The PDK used here is ASAP7 with modified .lib files: the timing, capacitance and power values were changed, while the .lef, .gds and wire RC files are unchanged. All results below are for the modified .lib, and differ from what the original PDK gives.

==> src/rtl/mdio_activity_watchdog.sv <==
// Multi-channel line-activity watchdog: per-line synchroniser, glitch filter and idle timer.
// Define MDIO_WDOG_IDLE_MAX_EN to add the per-channel idle_max high-water-mark output.
module mdio_activity_watchdog #(
   parameter int NUM_CH     = 2,
   parameter int CNT_W      = 31,
   parameter int FILT_LEN   = 2,
   parameter bit AUTO_REARM = 1'b1
) (
   input  logic                    clk_25m,
   input  logic                    rst_n,
   input  logic [NUM_CH-1:0]       sig_in,
   input  logic [NUM_CH-1:0]       wdog_en,
   input  logic [CNT_W-1:0]        timeout_val,
   input  logic [NUM_CH-1:0]       kick,
   input  logic [NUM_CH-1:0]       clr_sticky,
   output logic [NUM_CH-1:0]       time_out_pulse,
   output logic [NUM_CH-1:0]       time_out_sticky,
   output logic                    time_out_any,
   output logic [NUM_CH-1:0]       ch_busy
`ifdef MDIO_WDOG_IDLE_MAX_EN
   ,
   output logic [NUM_CH*CNT_W-1:0] idle_max
`endif
);

   localparam logic [CNT_W-1:0] CNT_ZERO = {CNT_W{1'b0}};
   localparam logic [CNT_W-1:0] CNT_ONE  = {{(CNT_W-1){1'b0}}, 1'b1};
   // Hard ceiling so a timeout_val lowered below the running count cannot wrap the counter
   localparam logic [CNT_W-1:0] CNT_TOP  = {{(CNT_W-1){1'b1}}, 1'b0};
   localparam logic [3:0]       STAB_END = 4'(FILT_LEN - 1);

   typedef enum logic [1:0] {
      ST_IDLE    = 2'd0,
      ST_ARMED   = 2'd1,
      ST_EXPIRED = 2'd2
   } state_t;

   logic             tv_nonzero_s;
   logic [CNT_W-1:0] tv_last_s;
   logic             any_r;

   assign tv_nonzero_s = (timeout_val != CNT_ZERO);
   assign tv_last_s    = timeout_val - CNT_ONE;

   for (genvar g = 0; g < NUM_CH; g++) begin : g_ch
      logic             sync1_r;
      logic             sync2_r;
      logic             filt_r;
      logic             filt_d_r;
      logic [3:0]       stab_r;
      state_t           state_r;
      state_t           state_nxt_s;
      logic [CNT_W-1:0] cnt_r;
      logic [CNT_W-1:0] cnt_nxt_s;
      logic             fire_s;
      logic             act_s;
      logic             enabled_s;
      logic             term_s;
      logic             pulse_r;
      logic             sticky_r;
      logic             busy_r;

      // Synchroniser and stable-count filter; a short excursion restarts the count
      always_ff @(posedge clk_25m or negedge rst_n) begin
         if (!rst_n) begin
            sync1_r  <= 1'b0;
            sync2_r  <= 1'b0;
            filt_r   <= 1'b0;
            filt_d_r <= 1'b0;
            stab_r   <= 4'd0;
         end else begin
            sync1_r  <= sig_in[g];
            sync2_r  <= sync1_r;
            filt_d_r <= filt_r;
            if (sync2_r != filt_r) begin
               if (stab_r == STAB_END) begin
                  filt_r <= sync2_r;
                  stab_r <= 4'd0;
               end else begin
                  stab_r <= stab_r + 4'd1;
               end
            end else begin
               stab_r <= 4'd0;
            end
         end
      end

      assign act_s     = (filt_r ^ filt_d_r) | kick[g];
      assign enabled_s = wdog_en[g] & tv_nonzero_s;
      assign term_s    = (cnt_r == tv_last_s) || (cnt_r == CNT_TOP);

      // Next-state and counter decode; activity outranks the terminal count
      always_comb begin
         state_nxt_s = state_r;
         cnt_nxt_s   = cnt_r;
         fire_s      = 1'b0;
         if (!enabled_s) begin
            state_nxt_s = ST_IDLE;
            cnt_nxt_s   = CNT_ZERO;
         end else begin
            case (state_r)
               ST_IDLE: begin
                  state_nxt_s = ST_ARMED;
                  cnt_nxt_s   = CNT_ZERO;
               end
               ST_ARMED: begin
                  if (act_s) begin
                     cnt_nxt_s = CNT_ZERO;
                  end else if (term_s) begin
                     fire_s      = 1'b1;
                     cnt_nxt_s   = CNT_ZERO;
                     state_nxt_s = AUTO_REARM ? ST_ARMED : ST_EXPIRED;
                  end else begin
                     cnt_nxt_s = cnt_r + CNT_ONE;
                  end
               end
               ST_EXPIRED: begin
                  cnt_nxt_s = CNT_ZERO;
                  if (act_s) begin
                     state_nxt_s = ST_ARMED;
                  end else begin
                     state_nxt_s = ST_EXPIRED;
                  end
               end
               default: begin
                  state_nxt_s = ST_IDLE;
                  cnt_nxt_s   = CNT_ZERO;
               end
            endcase
         end
      end

      // State, counter and per-channel output registers; a new timeout beats clr_sticky
      always_ff @(posedge clk_25m or negedge rst_n) begin
         if (!rst_n) begin
            state_r  <= ST_IDLE;
            cnt_r    <= CNT_ZERO;
            pulse_r  <= 1'b0;
            sticky_r <= 1'b0;
            busy_r   <= 1'b0;
         end else begin
            state_r <= state_nxt_s;
            cnt_r   <= cnt_nxt_s;
            pulse_r <= fire_s;
            busy_r  <= (state_nxt_s == ST_ARMED);
            if (fire_s) begin
               sticky_r <= 1'b1;
            end else if (clr_sticky[g]) begin
               sticky_r <= 1'b0;
            end else begin
               sticky_r <= sticky_r;
            end
         end
      end

      assign time_out_pulse[g]  = pulse_r;
      assign time_out_sticky[g] = sticky_r;
      assign ch_busy[g]         = busy_r;

`ifdef MDIO_WDOG_IDLE_MAX_EN
      logic [CNT_W-1:0] max_r;

      // Longest idle stretch seen while armed, cleared together with the sticky flag
      always_ff @(posedge clk_25m or negedge rst_n) begin
         if (!rst_n) begin
            max_r <= CNT_ZERO;
         end else if (clr_sticky[g]) begin
            max_r <= CNT_ZERO;
         end else if ((state_r == ST_ARMED) && (cnt_r > max_r)) begin
            max_r <= cnt_r;
         end else begin
            max_r <= max_r;
         end
      end

      assign idle_max[g*CNT_W +: CNT_W] = max_r;
`else
      // No idle high-water mark in this build.
`endif
   end

   // Aggregate flag trails the sticky bits by one cycle
   always_ff @(posedge clk_25m or negedge rst_n) begin
      if (!rst_n) begin
         any_r <= 1'b0;
      end else begin
         any_r <= |time_out_sticky;
      end
   end

   assign time_out_any = any_r;

endmodule

==> config.mk <==
export PLATFORM = asap7
export DESIGN_NAME = mdio_activity_watchdog
export DESIGN_NICKNAME = d
export VERILOG_FILES = /design/src/rtl/mdio_activity_watchdog.sv
export SDC_FILE = /design/constraint.sdc
export NUM_CORES = 1
export LEC_CHECK = 0
export BUFFER_PORTS_ARGS = -buffer_cell BUFx2_ASAP7_75t_R
export CORE_AREA = 2 2 17.4 17.6
export CORNER = TC
export CTS_CLUSTER_DIAMETER = 10
export CTS_CLUSTER_SIZE = 10
export DETAILED_ROUTE_END_ITERATION = 8
export DIE_AREA = 0 0 19.4 19.6
export SETUP_SLACK_MARGIN = 2.0
export SYNTH_ARGS = -nofsm -noshare
export SYNTH_HDL_FRONTEND = slang
export SYNTH_SLANG_ARGS = --single-unit
export TC_NLDM_LIB_FILES = /design/modified/asap7sc7p5t_AO_RVT_TT_nldm_211120.lib /design/modified/asap7sc7p5t_INVBUF_RVT_TT_nldm_220122.lib /design/modified/asap7sc7p5t_OA_RVT_TT_nldm_211120.lib /design/modified/asap7sc7p5t_SIMPLE_RVT_TT_nldm_211120.lib /design/modified/asap7sc7p5t_SEQ_RVT_TT_nldm_220123.lib
export TNS_END_PERCENT = 1
==> constraint.sdc <==
# times in ps, capacitances in fF
create_clock -name clk_25m -period 544 [get_ports clk_25m]
set_input_delay 27.2 -clock clk_25m [delete_from_list [all_inputs] [get_ports clk_25m]]
set_output_delay 27.2 -clock clk_25m [all_outputs]
set_load 10 [all_outputs]
==> asap7_excerpts/config.mk <==
# Excerpt of asap7/config.mk
# The design's config.mk overrides what is set with ?=.
export DONT_USE_CELLS          = *x1p*_ASAP7* *xp*_ASAP7*
export DONT_USE_CELLS          += SDF* ICG*
export PLACE_DENSITY ?= 0.60
export MIN_ROUTING_LAYER       ?= M2
export MIN_CLK_ROUTING_LAYER   ?= M4
export MAX_ROUTING_LAYER       ?= M7
==> asap7_excerpts/tech.lef <==
# Excerpt of asap7/lef/asap7_tech_1x_201209.lef
LAYER M1
  TYPE ROUTING ;
  DIRECTION VERTICAL ;
  PITCH 0.036 ;
  WIDTH 0.018 ;
END M1
LAYER M2
  TYPE ROUTING ;
  DIRECTION HORIZONTAL ;
  WIDTH 0.018 ;
  PITCH 0.045 0.036 ;
END M2
LAYER M3
  TYPE ROUTING ;
  DIRECTION VERTICAL ;
  PITCH 0.036 ;
  WIDTH 0.018 ;
END M3
LAYER M4
  TYPE ROUTING ;
  DIRECTION HORIZONTAL ;
  PITCH 0.048 ;
  WIDTH 0.024 ;
END M4
LAYER M5
  TYPE ROUTING ;
  DIRECTION VERTICAL ;
  PITCH 0.048 ;
  WIDTH 0.024 ;
END M5
LAYER M6
  TYPE ROUTING ;
  DIRECTION HORIZONTAL ;
  PITCH 0.064 ;
  WIDTH 0.032 ;
END M6
LAYER M7
  TYPE ROUTING ;
  DIRECTION VERTICAL ;
  PITCH 0.064 ;
  WIDTH 0.032 ;
  TYPE ROUTING ;
  DIRECTION VERTICAL ;
END M7
# Excerpt of asap7/lef/asap7sc7p5t_28_R_1x_220121a.lef
SITE asap7sc7p5t
  CLASS CORE ;
  SIZE 0.054 BY 0.270 ;
END asap7sc7p5t
==> asap7_excerpts/setRC.tcl <==
# Excerpt of asap7/setRC.tcl
# kohm/um and fF/um, for estimates until the routed wires are extracted.
set_layer_rc -layer M2 -resistance 4.62311E-02 -capacitance 1.84542E-01
set_layer_rc -layer M3 -resistance 3.63251E-02 -capacitance 1.53955E-01
set_layer_rc -layer M4 -resistance 2.03083E-02 -capacitance 1.89434E-01
set_layer_rc -layer M5 -resistance 1.93005E-02 -capacitance 1.71593E-01
set_layer_rc -layer M6 -resistance 1.18619E-02 -capacitance 1.76146E-01
set_layer_rc -layer M7 -resistance 1.25311E-02 -capacitance 1.47030E-01
set_wire_rc -signal -resistance 3.23151E-02 -capacitance 1.73323E-01
set_wire_rc -clock -resistance 5.13971E-02 -capacitance 1.44549E-01
==> asap7_excerpts/modified/cells.lib <==
/* Modified .lib (not the original ASAP7 values) */
/* An excerpt, not the whole library; the values are the modified ones that the flow read. Cells:
   for some kinds of gate, the type with the most total area after synthesis. It also covers part of
   the worst setup path after synthesis. Delay tables are given for some arcs of that path, cut to
   the rows and columns near its slews and loads. Where several tables fit an arc's edges, the
   slowest sets its delay; tables that set no delay on this path are left out. The other tables are
   samples, cut to their first index points. All files have the units and conditions of the first.
   Everything else is left out. */
/* /design/modified/asap7sc7p5t_AO_RVT_TT_nldm_211120.lib (modified) */
library (asap7sc7p5t_AO_RVT_TT_nldm_211120) {
  delay_model : table_lookup;
  capacitive_load_unit (1,ff);
  leakage_power_unit : "1pW";
  time_unit : "1ps";
  voltage_unit : "1V";
  input_threshold_pct_fall : 50;
  input_threshold_pct_rise : 50;
  nom_voltage : 0.7;
  output_threshold_pct_fall : 50;
  output_threshold_pct_rise : 50;
  slew_lower_threshold_pct_fall : 10;
  slew_lower_threshold_pct_rise : 10;
  slew_upper_threshold_pct_fall : 90;
  slew_upper_threshold_pct_rise : 90;
  lu_table_template (delay_template_7x7_x1) {
    variable_1 : input_net_transition;
    variable_2 : total_output_net_capacitance;
  }
  cell (AO21x1_ASAP7_75t_R) {
    area : 0.08748;
    leakage_power () {
      value : 169.866;
    }
    pin (Y) {
      direction : output;
      function : "(A1 * A2) + (B)";
      max_capacitance : 46.08;
      timing () {
        related_pin : "A1";
        timing_sense : positive_unate;
        timing_type : combinational;
        cell_rise (delay_template_7x7_x1) {
          index_1 ("5, 10, 20");
          index_2 ("0.72, 1.44, 2.88");
          values ( \
            "21.0356, 25.1644, 32.6668", \
            "22.4334, 26.5601, 34.0556", \
            "25.0009, 29.132, 36.6427" \
          );
        }
      }
    }
    pin (A1) {
      direction : input;
      capacitance : 0.750634;
    }
    pin (A2) {
      direction : input;
      capacitance : 0.769527;
    }
    pin (B) {
      direction : input;
      capacitance : 0.770495;
    }
  }
}
/* /design/modified/asap7sc7p5t_INVBUF_RVT_TT_nldm_220122.lib (modified) */
library (asap7sc7p5t_INVBUF_RVT_TT_nldm_211120) {
  lu_table_template (delay_template_7x7_x1) {
    variable_1 : input_net_transition;
    variable_2 : total_output_net_capacitance;
  }
  cell (BUFx2_ASAP7_75t_R) {
    area : 0.0729;
    leakage_power () {
      value : 279.673;
    }
    pin (Y) {
      direction : output;
      function : "A";
      max_capacitance : 92.16;
      timing () {
        related_pin : "A";
        timing_sense : positive_unate;
        timing_type : combinational;
        cell_fall (delay_template_7x7_x1) {
          index_1 ("10, 20, 40");
          index_2 ("5.76, 11.52, 23.04");
          values ( \
            "31.3369, 41.9835, 62.7399", \
            "35.2171, 45.9758, 66.722", \
            "42.5763, 53.2657, 73.9197" \
          );
        }
      }
    }
    pin (A) {
      direction : input;
      capacitance : 0.539622;
    }
  }
  cell (INVx1_ASAP7_75t_R) {
    area : 0.04374;
    leakage_power () {
      value : 75.2034;
    }
    pin (Y) {
      direction : output;
      function : "!A";
      max_capacitance : 46.08;
      timing () {
        related_pin : "A";
        timing_sense : negative_unate;
        timing_type : combinational;
        cell_rise (delay_template_7x7_x1) {
          index_1 ("5, 10");
          index_2 ("0.72, 1.44");
          values ( \
            "6.97622, 9.93966", \
            "8.78635, 11.7321" \
          );
        }
      }
    }
    pin (A) {
      direction : input;
      capacitance : 0.719116;
    }
  }
}
/* /design/modified/asap7sc7p5t_OA_RVT_TT_nldm_211120.lib (modified) */
library (asap7sc7p5t_OA_RVT_TT_nldm_211120) {
  lu_table_template (delay_template_7x7_x1) {
    variable_1 : input_net_transition;
    variable_2 : total_output_net_capacitance;
  }
  cell (OAI21x1_ASAP7_75t_R) {
    area : 0.11664;
    leakage_power () {
      value : 327.799;
    }
    pin (Y) {
      direction : output;
      function : "(!A1 * !A2) + (!B)";
      max_capacitance : 46.08;
      timing () {
        related_pin : "A1";
        timing_sense : negative_unate;
        timing_type : combinational;
        cell_rise (delay_template_7x7_x1) {
          index_1 ("5, 10");
          index_2 ("0.72, 1.44");
          values ( \
            "10.0217, 12.786", \
            "11.4931, 14.2852" \
          );
        }
      }
    }
    pin (A1) {
      direction : input;
      capacitance : 1.52399;
    }
    pin (A2) {
      direction : input;
      capacitance : 1.30492;
    }
    pin (B) {
      direction : input;
      capacitance : 1.71345;
    }
  }
}
/* /design/modified/asap7sc7p5t_SIMPLE_RVT_TT_nldm_211120.lib (modified) */
library (asap7sc7p5t_SIMPLE_RVT_TT_nldm_211120) {
  lu_table_template (delay_template_7x7_x1) {
    variable_1 : input_net_transition;
    variable_2 : total_output_net_capacitance;
  }
  power_lut_template (power_template_7x7_x1) {
    variable_1 : input_transition_time;
    variable_2 : total_output_net_capacitance;
  }
  cell (AND3x1_ASAP7_75t_R) {
    area : 0.08748;
    leakage_power () {
      value : 175.322;
    }
    pin (Y) {
      direction : output;
      function : "(A * B * C)";
      max_capacitance : 46.08;
    }
    pin (A) {
      direction : input;
      capacitance : 0.648731;
    }
    pin (B) {
      direction : input;
      capacitance : 0.608317;
    }
    pin (C) {
      direction : input;
      capacitance : 0.607519;
    }
  }
  cell (AND4x1_ASAP7_75t_R) {
    area : 0.10206;
    pin (Y) {
      direction : output;
      function : "(A * B * C * D)";
      max_capacitance : 46.08;
      timing () {
        related_pin : "D";
        timing_sense : positive_unate;
        timing_type : combinational;
        cell_rise (delay_template_7x7_x1) {
          index_1 ("10, 20");
          index_2 ("0.72, 1.44");
          values ( \
            "40.2559, 45.7471", \
            "42.3131, 47.7954" \
          );
        }
      }
    }
    pin (A) {
      direction : input;
      capacitance : 0.654082;
    }
    pin (B) {
      direction : input;
      capacitance : 0.607773;
    }
    pin (C) {
      direction : input;
      capacitance : 0.604234;
    }
    pin (D) {
      direction : input;
      capacitance : 0.624557;
    }
  }
  cell (NAND2x1_ASAP7_75t_R) {
    area : 0.08748;
    leakage_power () {
      value : 240.862;
    }
    pin (Y) {
      direction : output;
      function : "(!A) + (!B)";
      max_capacitance : 46.08;
      timing () {
        related_pin : "A";
        timing_sense : negative_unate;
        timing_type : combinational;
        cell_rise (delay_template_7x7_x1) {
          index_1 ("5, 10");
          index_2 ("0.72, 1.44");
          values ( \
            "12.9714, 16.6766", \
            "15.1156, 18.9425" \
          );
        }
      }
    }
    pin (A) {
      direction : input;
      capacitance : 1.41596;
    }
    pin (B) {
      direction : input;
      capacitance : 1.41617;
    }
  }
  cell (NOR3x1_ASAP7_75t_R) {
    area : 0.16038;
    leakage_power () {
      value : 137.718;
    }
    pin (Y) {
      direction : output;
      function : "(!A * !B * !C)";
      max_capacitance : 46.08;
      timing () {
        related_pin : "A";
        timing_sense : negative_unate;
        timing_type : combinational;
        cell_rise (delay_template_7x7_x1) {
          index_1 ("5, 10");
          index_2 ("0.72, 1.44");
          values ( \
            "8.70518, 11.5435", \
            "9.98459, 12.9017" \
          );
        }
      }
    }
    pin (A) {
      direction : input;
      capacitance : 1.94744;
    }
    pin (B) {
      direction : input;
      capacitance : 1.89175;
    }
    pin (C) {
      direction : input;
      capacitance : 1.8281;
    }
  }
  cell (OR4x1_ASAP7_75t_R) {
    area : 0.10206;
    leakage_power () {
      value : 219.402;
    }
    pin (Y) {
      direction : output;
      function : "(A) + (B) + (C) + (D)";
      max_capacitance : 46.08;
      internal_power () {
        related_pin : "D";
        rise_power (power_template_7x7_x1) {
          index_1 ("5, 10");
          index_2 ("0.72, 1.44");
          values ( \
            "0.191428, 0.199304", \
            "0.18531, 0.19281" \
          );
        }
      }
    }
    pin (A) {
      direction : input;
      capacitance : 0.625984;
    }
    pin (B) {
      direction : input;
      capacitance : 0.579448;
    }
    pin (C) {
      direction : input;
      capacitance : 0.575166;
    }
    pin (D) {
      direction : input;
      capacitance : 0.595594;
    }
  }
  cell (OR5x1_ASAP7_75t_R) {
    area : 0.11664;
    pin (Y) {
      direction : output;
      function : "(A) + (B) + (C) + (D) + (E)";
      max_capacitance : 46.08;
      timing () {
        related_pin : "E";
        timing_sense : positive_unate;
        timing_type : combinational;
        cell_fall (delay_template_7x7_x1) {
          index_1 ("10, 20, 40, 80");
          index_2 ("0.72, 1.44, 2.88, 5.76, 11.52");
          values ( \
            "47.926, 52.5825, 60.087, 72.304, 93.4317", \
            "49.8672, 54.5291, 62.0274, 74.2425, 95.3897", \
            "53.1948, 57.8708, 65.3584, 77.572, 98.7111", \
            "58.1874, 62.9499, 70.5421, 82.868, 104.094" \
          );
        }
      }
    }
    pin (A) {
      direction : input;
      capacitance : 0.542494;
    }
    pin (B) {
      direction : input;
      capacitance : 0.49315;
    }
    pin (C) {
      direction : input;
      capacitance : 0.491406;
    }
    pin (D) {
      direction : input;
      capacitance : 0.492068;
    }
    pin (E) {
      direction : input;
      capacitance : 0.531241;
    }
  }
  cell (TIEHIx1_ASAP7_75t_R) {
    area : 0.04374;
    leakage_power () {
      value : 2.2973;
    }
    pin (H) {
      direction : output;
      function : "1";
    }
  }
  cell (XOR2x2_ASAP7_75t_R) {
    area : 0.16038;
    leakage_power () {
      value : 583.88;
    }
    pin (Y) {
      direction : output;
      function : "(A * !B) + (!A * B)";
      max_capacitance : 92.16;
      timing () {
        related_pin : "B";
        timing_sense : negative_unate;
        timing_type : combinational;
        when : "A";
        cell_rise (delay_template_7x7_x1) {
          index_1 ("10, 20");
          index_2 ("1.44, 2.88, 5.76");
          values ( \
            "37.7024, 41.8721, 49.0109", \
            "41.5133, 45.6825, 52.8426" \
          );
        }
      }
      internal_power () {
        related_pin : "B";
        when : "!A";
        rise_power (power_template_7x7_x1) {
          index_1 ("5, 10");
          index_2 ("1.44, 2.88");
          values ( \
            "0.225787, 0.232848", \
            "0.222592, 0.230043" \
          );
        }
      }
    }
    pin (A) {
      direction : input;
      capacitance : 1.08659;
    }
    pin (B) {
      direction : input;
      capacitance : 1.147;
    }
  }
}
/* /design/modified/asap7sc7p5t_SEQ_RVT_TT_nldm_220123.lib (modified) */
library (asap7sc7p5t_SEQ_RVT_TT_nldm_220123) {
  lu_table_template (delay_template_7x7) {
    variable_1 : input_net_transition;
    variable_2 : total_output_net_capacitance;
  }
  power_lut_template (passive_power_template_7x1) {
    variable_1 : input_transition_time;
  }
  cell (DFFASRHQNx1_ASAP7_75t_R) {
    area : 0.37908;
    leakage_power () {
      value : 481.887;
    }
    pin (QN) {
      direction : output;
      function : "IQN";
      max_capacitance : 46.08;
      timing () {
        related_pin : "CLK";
        timing_sense : non_unate;
        timing_type : rising_edge;
        cell_fall (delay_template_7x7) {
          index_1 ("5, 10");
          index_2 ("0.72, 1.44, 2.88");
          values ( \
            "59.1174, 65.6903, 75.9542", \
            "61.0514, 67.6394, 77.9083" \
          );
        }
      }
    }
    pin (CLK) {
      direction : input;
      capacitance : 0.513818;
      internal_power () {
        when : "(!D * !RESETN * !SETN * !QN)";
        rise_power (passive_power_template_7x1) {
          index_1 ("5, 10, 20");
          values ( \
            "0.339108, 0.335417, 0.32922" \
          );
        }
      }
    }
    pin (D) {
      direction : input;
      capacitance : 0.623464;
    }
    pin (RESETN) {
      direction : input;
      capacitance : 0.821167;
    }
    pin (SETN) {
      direction : input;
      capacitance : 1.19819;
    }
    ff (IQN,IQNN) {
      clear : "!SETN";
      clocked_on : "CLK";
      next_state : "!D";
      preset : "!RESETN";
    }
  }
}
Results with the modified .lib:
Cells and area after synthesis, for the excerpt's cell types --
Cells by type:
- DFFASRHQNx1 | count 87, total area 32.980 um2
- XOR2x2 | count 43, total area 6.896 um2
- OR4x1 | count 51, total area 5.205 um2
- BUFx2 | count 63, total area 4.593 um2
- AND3x1 | count 51, total area 4.461 um2
- OAI21x1 | count 35, total area 4.082 um2
- OR5x1 | count 34, total area 3.966 um2
- NOR3x1 | count 24, total area 3.849 um2
- AND4x1 | count 34, total area 3.470 um2
- INVx1 | count 62, total area 2.712 um2
- NAND2x1 | count 30, total area 2.624 um2
- AO21x1 | count 16, total area 1.400 um2
- TIEHIx1 | count 1, total area 0.044 um2
- other types (22) | count 261, total area 29.029 um2
- total | count 792, total area 105.311 um2

Worst setup path after synthesis, arc by arc --
No wires, ideal clock.
Launch: path kind reg-to-reg, clock arrival at the launching flip-flop 0.0 ps
Arc by arc:
- DFFASRHQNx1 | pins CLK -> QN, transitions rise -> fall, input slew 0.0 ps, output load 0.54 fF, arc delay 55.5 ps, arrival at the output 55.5 ps
- BUFx2 | pins A -> Y, transitions fall -> fall, input slew 22.1 ps, output load 6.73 fF, arc delay 37.8 ps, arrival at the output 93.3 ps
- OR5x1 | pins E -> Y, transitions fall -> fall, input slew 29.6 ps, output load 3.98 fF, arc delay 68.3 ps, arrival at the output 161.7 ps
- OR5x1 | pins E -> Y, transitions fall -> fall, input slew 40.4 ps, output load 0.54 fF, arc delay 52.1 ps, arrival at the output 213.7 ps
- BUFx2 | pins A -> Y, transitions fall -> fall, input slew 15.7 ps, output load 6.67 fF, arc delay 35.2 ps, arrival at the output 249.0 ps
- OR2x2 | pins A -> Y, transitions fall -> fall, input slew 29.3 ps, output load 1.72 fF, arc delay 31.0 ps, arrival at the output 280.0 ps
- OR3x1 | pins B -> Y, transitions fall -> fall, input slew 12.8 ps, output load 4.54 fF, arc delay 46.0 ps, arrival at the output 326.0 ps
- OR4x1 | pins D -> Y, transitions fall -> fall, input slew 38.4 ps, output load 1.68 fF, arc delay 49.3 ps, arrival at the output 375.3 ps
- OR2x2 | pins B -> Y, transitions fall -> fall, input slew 21.9 ps, output load 1.14 fF, arc delay 28.0 ps, arrival at the output 403.3 ps
- XOR2x2 | pins B -> Y, transitions fall -> rise, input slew 11.4 ps, output load 0.62 fF, arc delay 35.9 ps, arrival at the output 439.1 ps
- AND4x1 | pins D -> Y, transitions rise -> rise, input slew 10.8 ps, output load 0.62 fF, arc delay 39.7 ps, arrival at the output 478.8 ps
At the end point: arrival 478.8 ps, data required time 513.0 ps, slack 34.2 ps

Results with the modified .lib:
==> flow_summary.toml <==
[outcome]
status = "completed"

[sta]
hold_viol = 0
worst_clock_skew_ps = 6.732
setup_slack_ps = 40.86
tns_ps = 0
finalMaxSlewViolations = 0
worst_pin_slew_ps = 195.7
rsz0062_at_grt = "false"
post-route-period-util_pct = 92.49
fmax_ghz = 1.988
fin_crit_ps = 503.1
max-slew-margin-rel_pct = 38.86
setup_violations = 0

[cells_and_area]
syn2layout_area_growth_pct = 11.38
diodes = 0
drive_above_1_share_pct = 34.55
fin_nets = 971

[grt]
grt_first_pass_wirelength_um = 3764
grt_use_total_pct = 7.608
grt_pass1_vias = 7031
grt-ovfl-total = 0
grt_max_degree = 43

[clocking]
cts_tree = "done"
numClockSinks = 87
ctsRootBufferMaster = "BUFx4"
path_clk_slew_ps = 33
clock_latency_ps = 76
htree_levels = 3
clk_path_buf_depth = 2
cts_buffers = 9

[routing]
antenna_left = 0
drtIter0Drc = 144
drc_errors = 0
vias = 7961
wl_per_cell_um = 2.344
viasPerCell = 7.589
dr.pass1.iters = 4
drt_wl_total_um = 2459

[synthesis]
synthCells = 792
yosys.area.top_type = "DFFASRHQNx1"
yosys_warnings = 1
synth_seq_cells = 87
synth_seq_area_share_pct = 31.32
synth_area_leaders = "DFFASRHQNx1 31%, XOR2x2 6.5%, XNOR2x2 6.2%"
syn_area_um2 = 105.3
synth_top_area_share_pct = 31.32
post_synth.cell_area_avg_um2 = 0.1330
ys_types = 35

[floorplanning]
rows = 57
floorplan.initialDensity_pct = 44.62
die_y_um = 19.60
core_area_um2 = 236.0
fp.dieArea_um2 = 380.2
ios = 48
dieWidth_um = 19.40

[critical_path]
cp-end-kind = "flip-flop"
path_max_fanout = 6
cp-start-kind = "flip-flop"
path_class = "reg2reg"
crit_arrival_ps = 556
crit_top_cell = "OR3x1"
startpoint = "g_ch[1].cnt_r[7]"
crit_slowest_cell = "DFFASRHQNx1"
critPathMaxStageDelay_ps = 95
critPathRequiredTime_ps = 597
path_cells = "OR4x1 > OR5x1 > OR2x2 > OR3x1 > OR3x1 > OR3x1 > XOR2x2 > AND3x1"
r2r-start = "g_ch[1].cnt_r[7]"

[place]
place.gp.congestion = 0.6140
hpwl_um = 1861
numPortBuffers = 47
place_ws_ps = 20.46

[job]
maxCapViolations = 0

[power_and_ir_drop]
powerDensity_mw_per_mm2 = 3725
power.leakage_uw = 0.1791
ir_drop_mv = 2.128

[worst_hold_path]
min_path_type = "in2reg"
min-delay-start = "kick[0]"
-- flip-flops by register name, summed over array words and instances (netlist names) --
signal,count
time_out_any,1
g_ch.filt_r,2
g_ch.busy_r,2
g_ch.stab_r,8
g_ch.state_r,2
g_ch.sync1_r,2
g_ch.filt_d_r,2
g_ch.pulse_r,2
g_ch.sync2_r,2
g_ch.cnt_r,62
g_ch.sticky_r,2
-- where the power goes --
part           internal, uW  total (uW)  leakage, uW  switching (uW)
sequential              154         165       0.0212            10.6
clock                  65.8         141      0.00350            74.8
combinational          71.8         132        0.154            59.6
-- timing repair --
action / 4_1_cts / 5_1_grt
endpoints found under the setup margin: 0 / 0
setup buffers: 0 / 0
gates resized for setup: 0 / 0
endpoints found under the hold margin: 51 / 2
hold buffers: 23 / 2
-- worst max-delay path: cells and delay by family (launching register included) --
kind | cells | cell delay [ps]
flops | 1 | 95
simple gates | 7 | 343
xor+xnor | 1 | 40
-- cells in the final DEF (no fill, tap or decap), types with 35 or more instances in the layout --
master and instances:
BUFx2 72, XNOR2x2 41, BUFx3 46, OR4x1 51
OR3x1 58, AND3x1 51, DFFASRHQNx1 87, OAI21x1 35
TIEHIx1 87, INVx1 62, XOR2x2 43
-- path summary, 6_finish.rpt --
check                                     to  slack (ps)  cells past startpoint
max reg2reg                g_ch[1].cnt_r[27]          41                      8
max                        g_ch[1].cnt_r[27]          41                      8
min in group asynchronous     g_ch[1].filt_r          14                      5
min reg2reg                  g_ch[1].sync2_r          52                      1
max in group asynchronous  g_ch[1].cnt_r[20]         410                      6
min                           g_ch[0].busy_r          12                      5
-- metal layers --
metal  global-route usage (%)  vias to the layer above  routed length, um  share of wire [%]
M1                          -                     3011                  -                  -
M2                      18.75                     4501               1047                 43
M3                      14.78                      429               1148                 47
M4                      2.334                       20                236                9.6
M5                      1.107                        0                 26                1.1
M6                          0                        0                  0                  0
M7                          0                        -                  0                  0
-- cells in the mapped netlist (all sizes together) --
library cell  count
DFFASRHQN        87
OA21             20
AO211             1
BUF              81
AO222             1
NOR2             22
XOR2             43
OA31              4
TIEHI             1
AND2             16
OR5              34
NAND3             1
AO32              4
OA211            12
OR4              52
OR3              58
AO21             16
OR2              28
INV              62
OAI21            35
OA22              1
AOI211            1
NAND2            30
AOI21            10
AND3             56
XNOR2            41
AO221             5
AND4             46
NOR3             24
-- cell type report --
cell class                      instances  area [um^2]
Tie cell                               87        3.805
Clock inverter                          4       0.3499
Inverter                               62        2.712
Timing Repair Buffer                  122        9.929
Clock buffer                           12        1.225
Sequential cell                        87        32.98
Multi-Input combinational cell        561        62.97
Tap cell                              114        3.324
Fill cell                            1320        118.7
-- per-stage QoR --
stage | area, um^2 | instances | total power, uW | utilization (%) | hold slack, ps
final | 117.3 | 1049 | 436.9 | 49.70 | 11.94
after global routing | 117.3 | 1049 | 451.1 | 49.70 | 9.694
after CTS | 117.2 | 1047 | 438.4 | 49.64 | 0.4134
after detailed placement | 113.9 | 1008 | 297.0 | 48.26 | 33.22
after global placement | 113.9 | 1008 | 297.0 | 48.26 | 33.22
after floorplan | 109.1 | 878 | 275.4 | - | 3.286
-- cell families after synthesis --
family          share of synthesized area [%]
flops                                   31.32
xor+xnor                                12.79
simple gates                            34.76
compound gates                          12.24
other cells                           0.04153
buf+inv                                 8.847
Note: power is estimated with default switching activity, not from simulation.
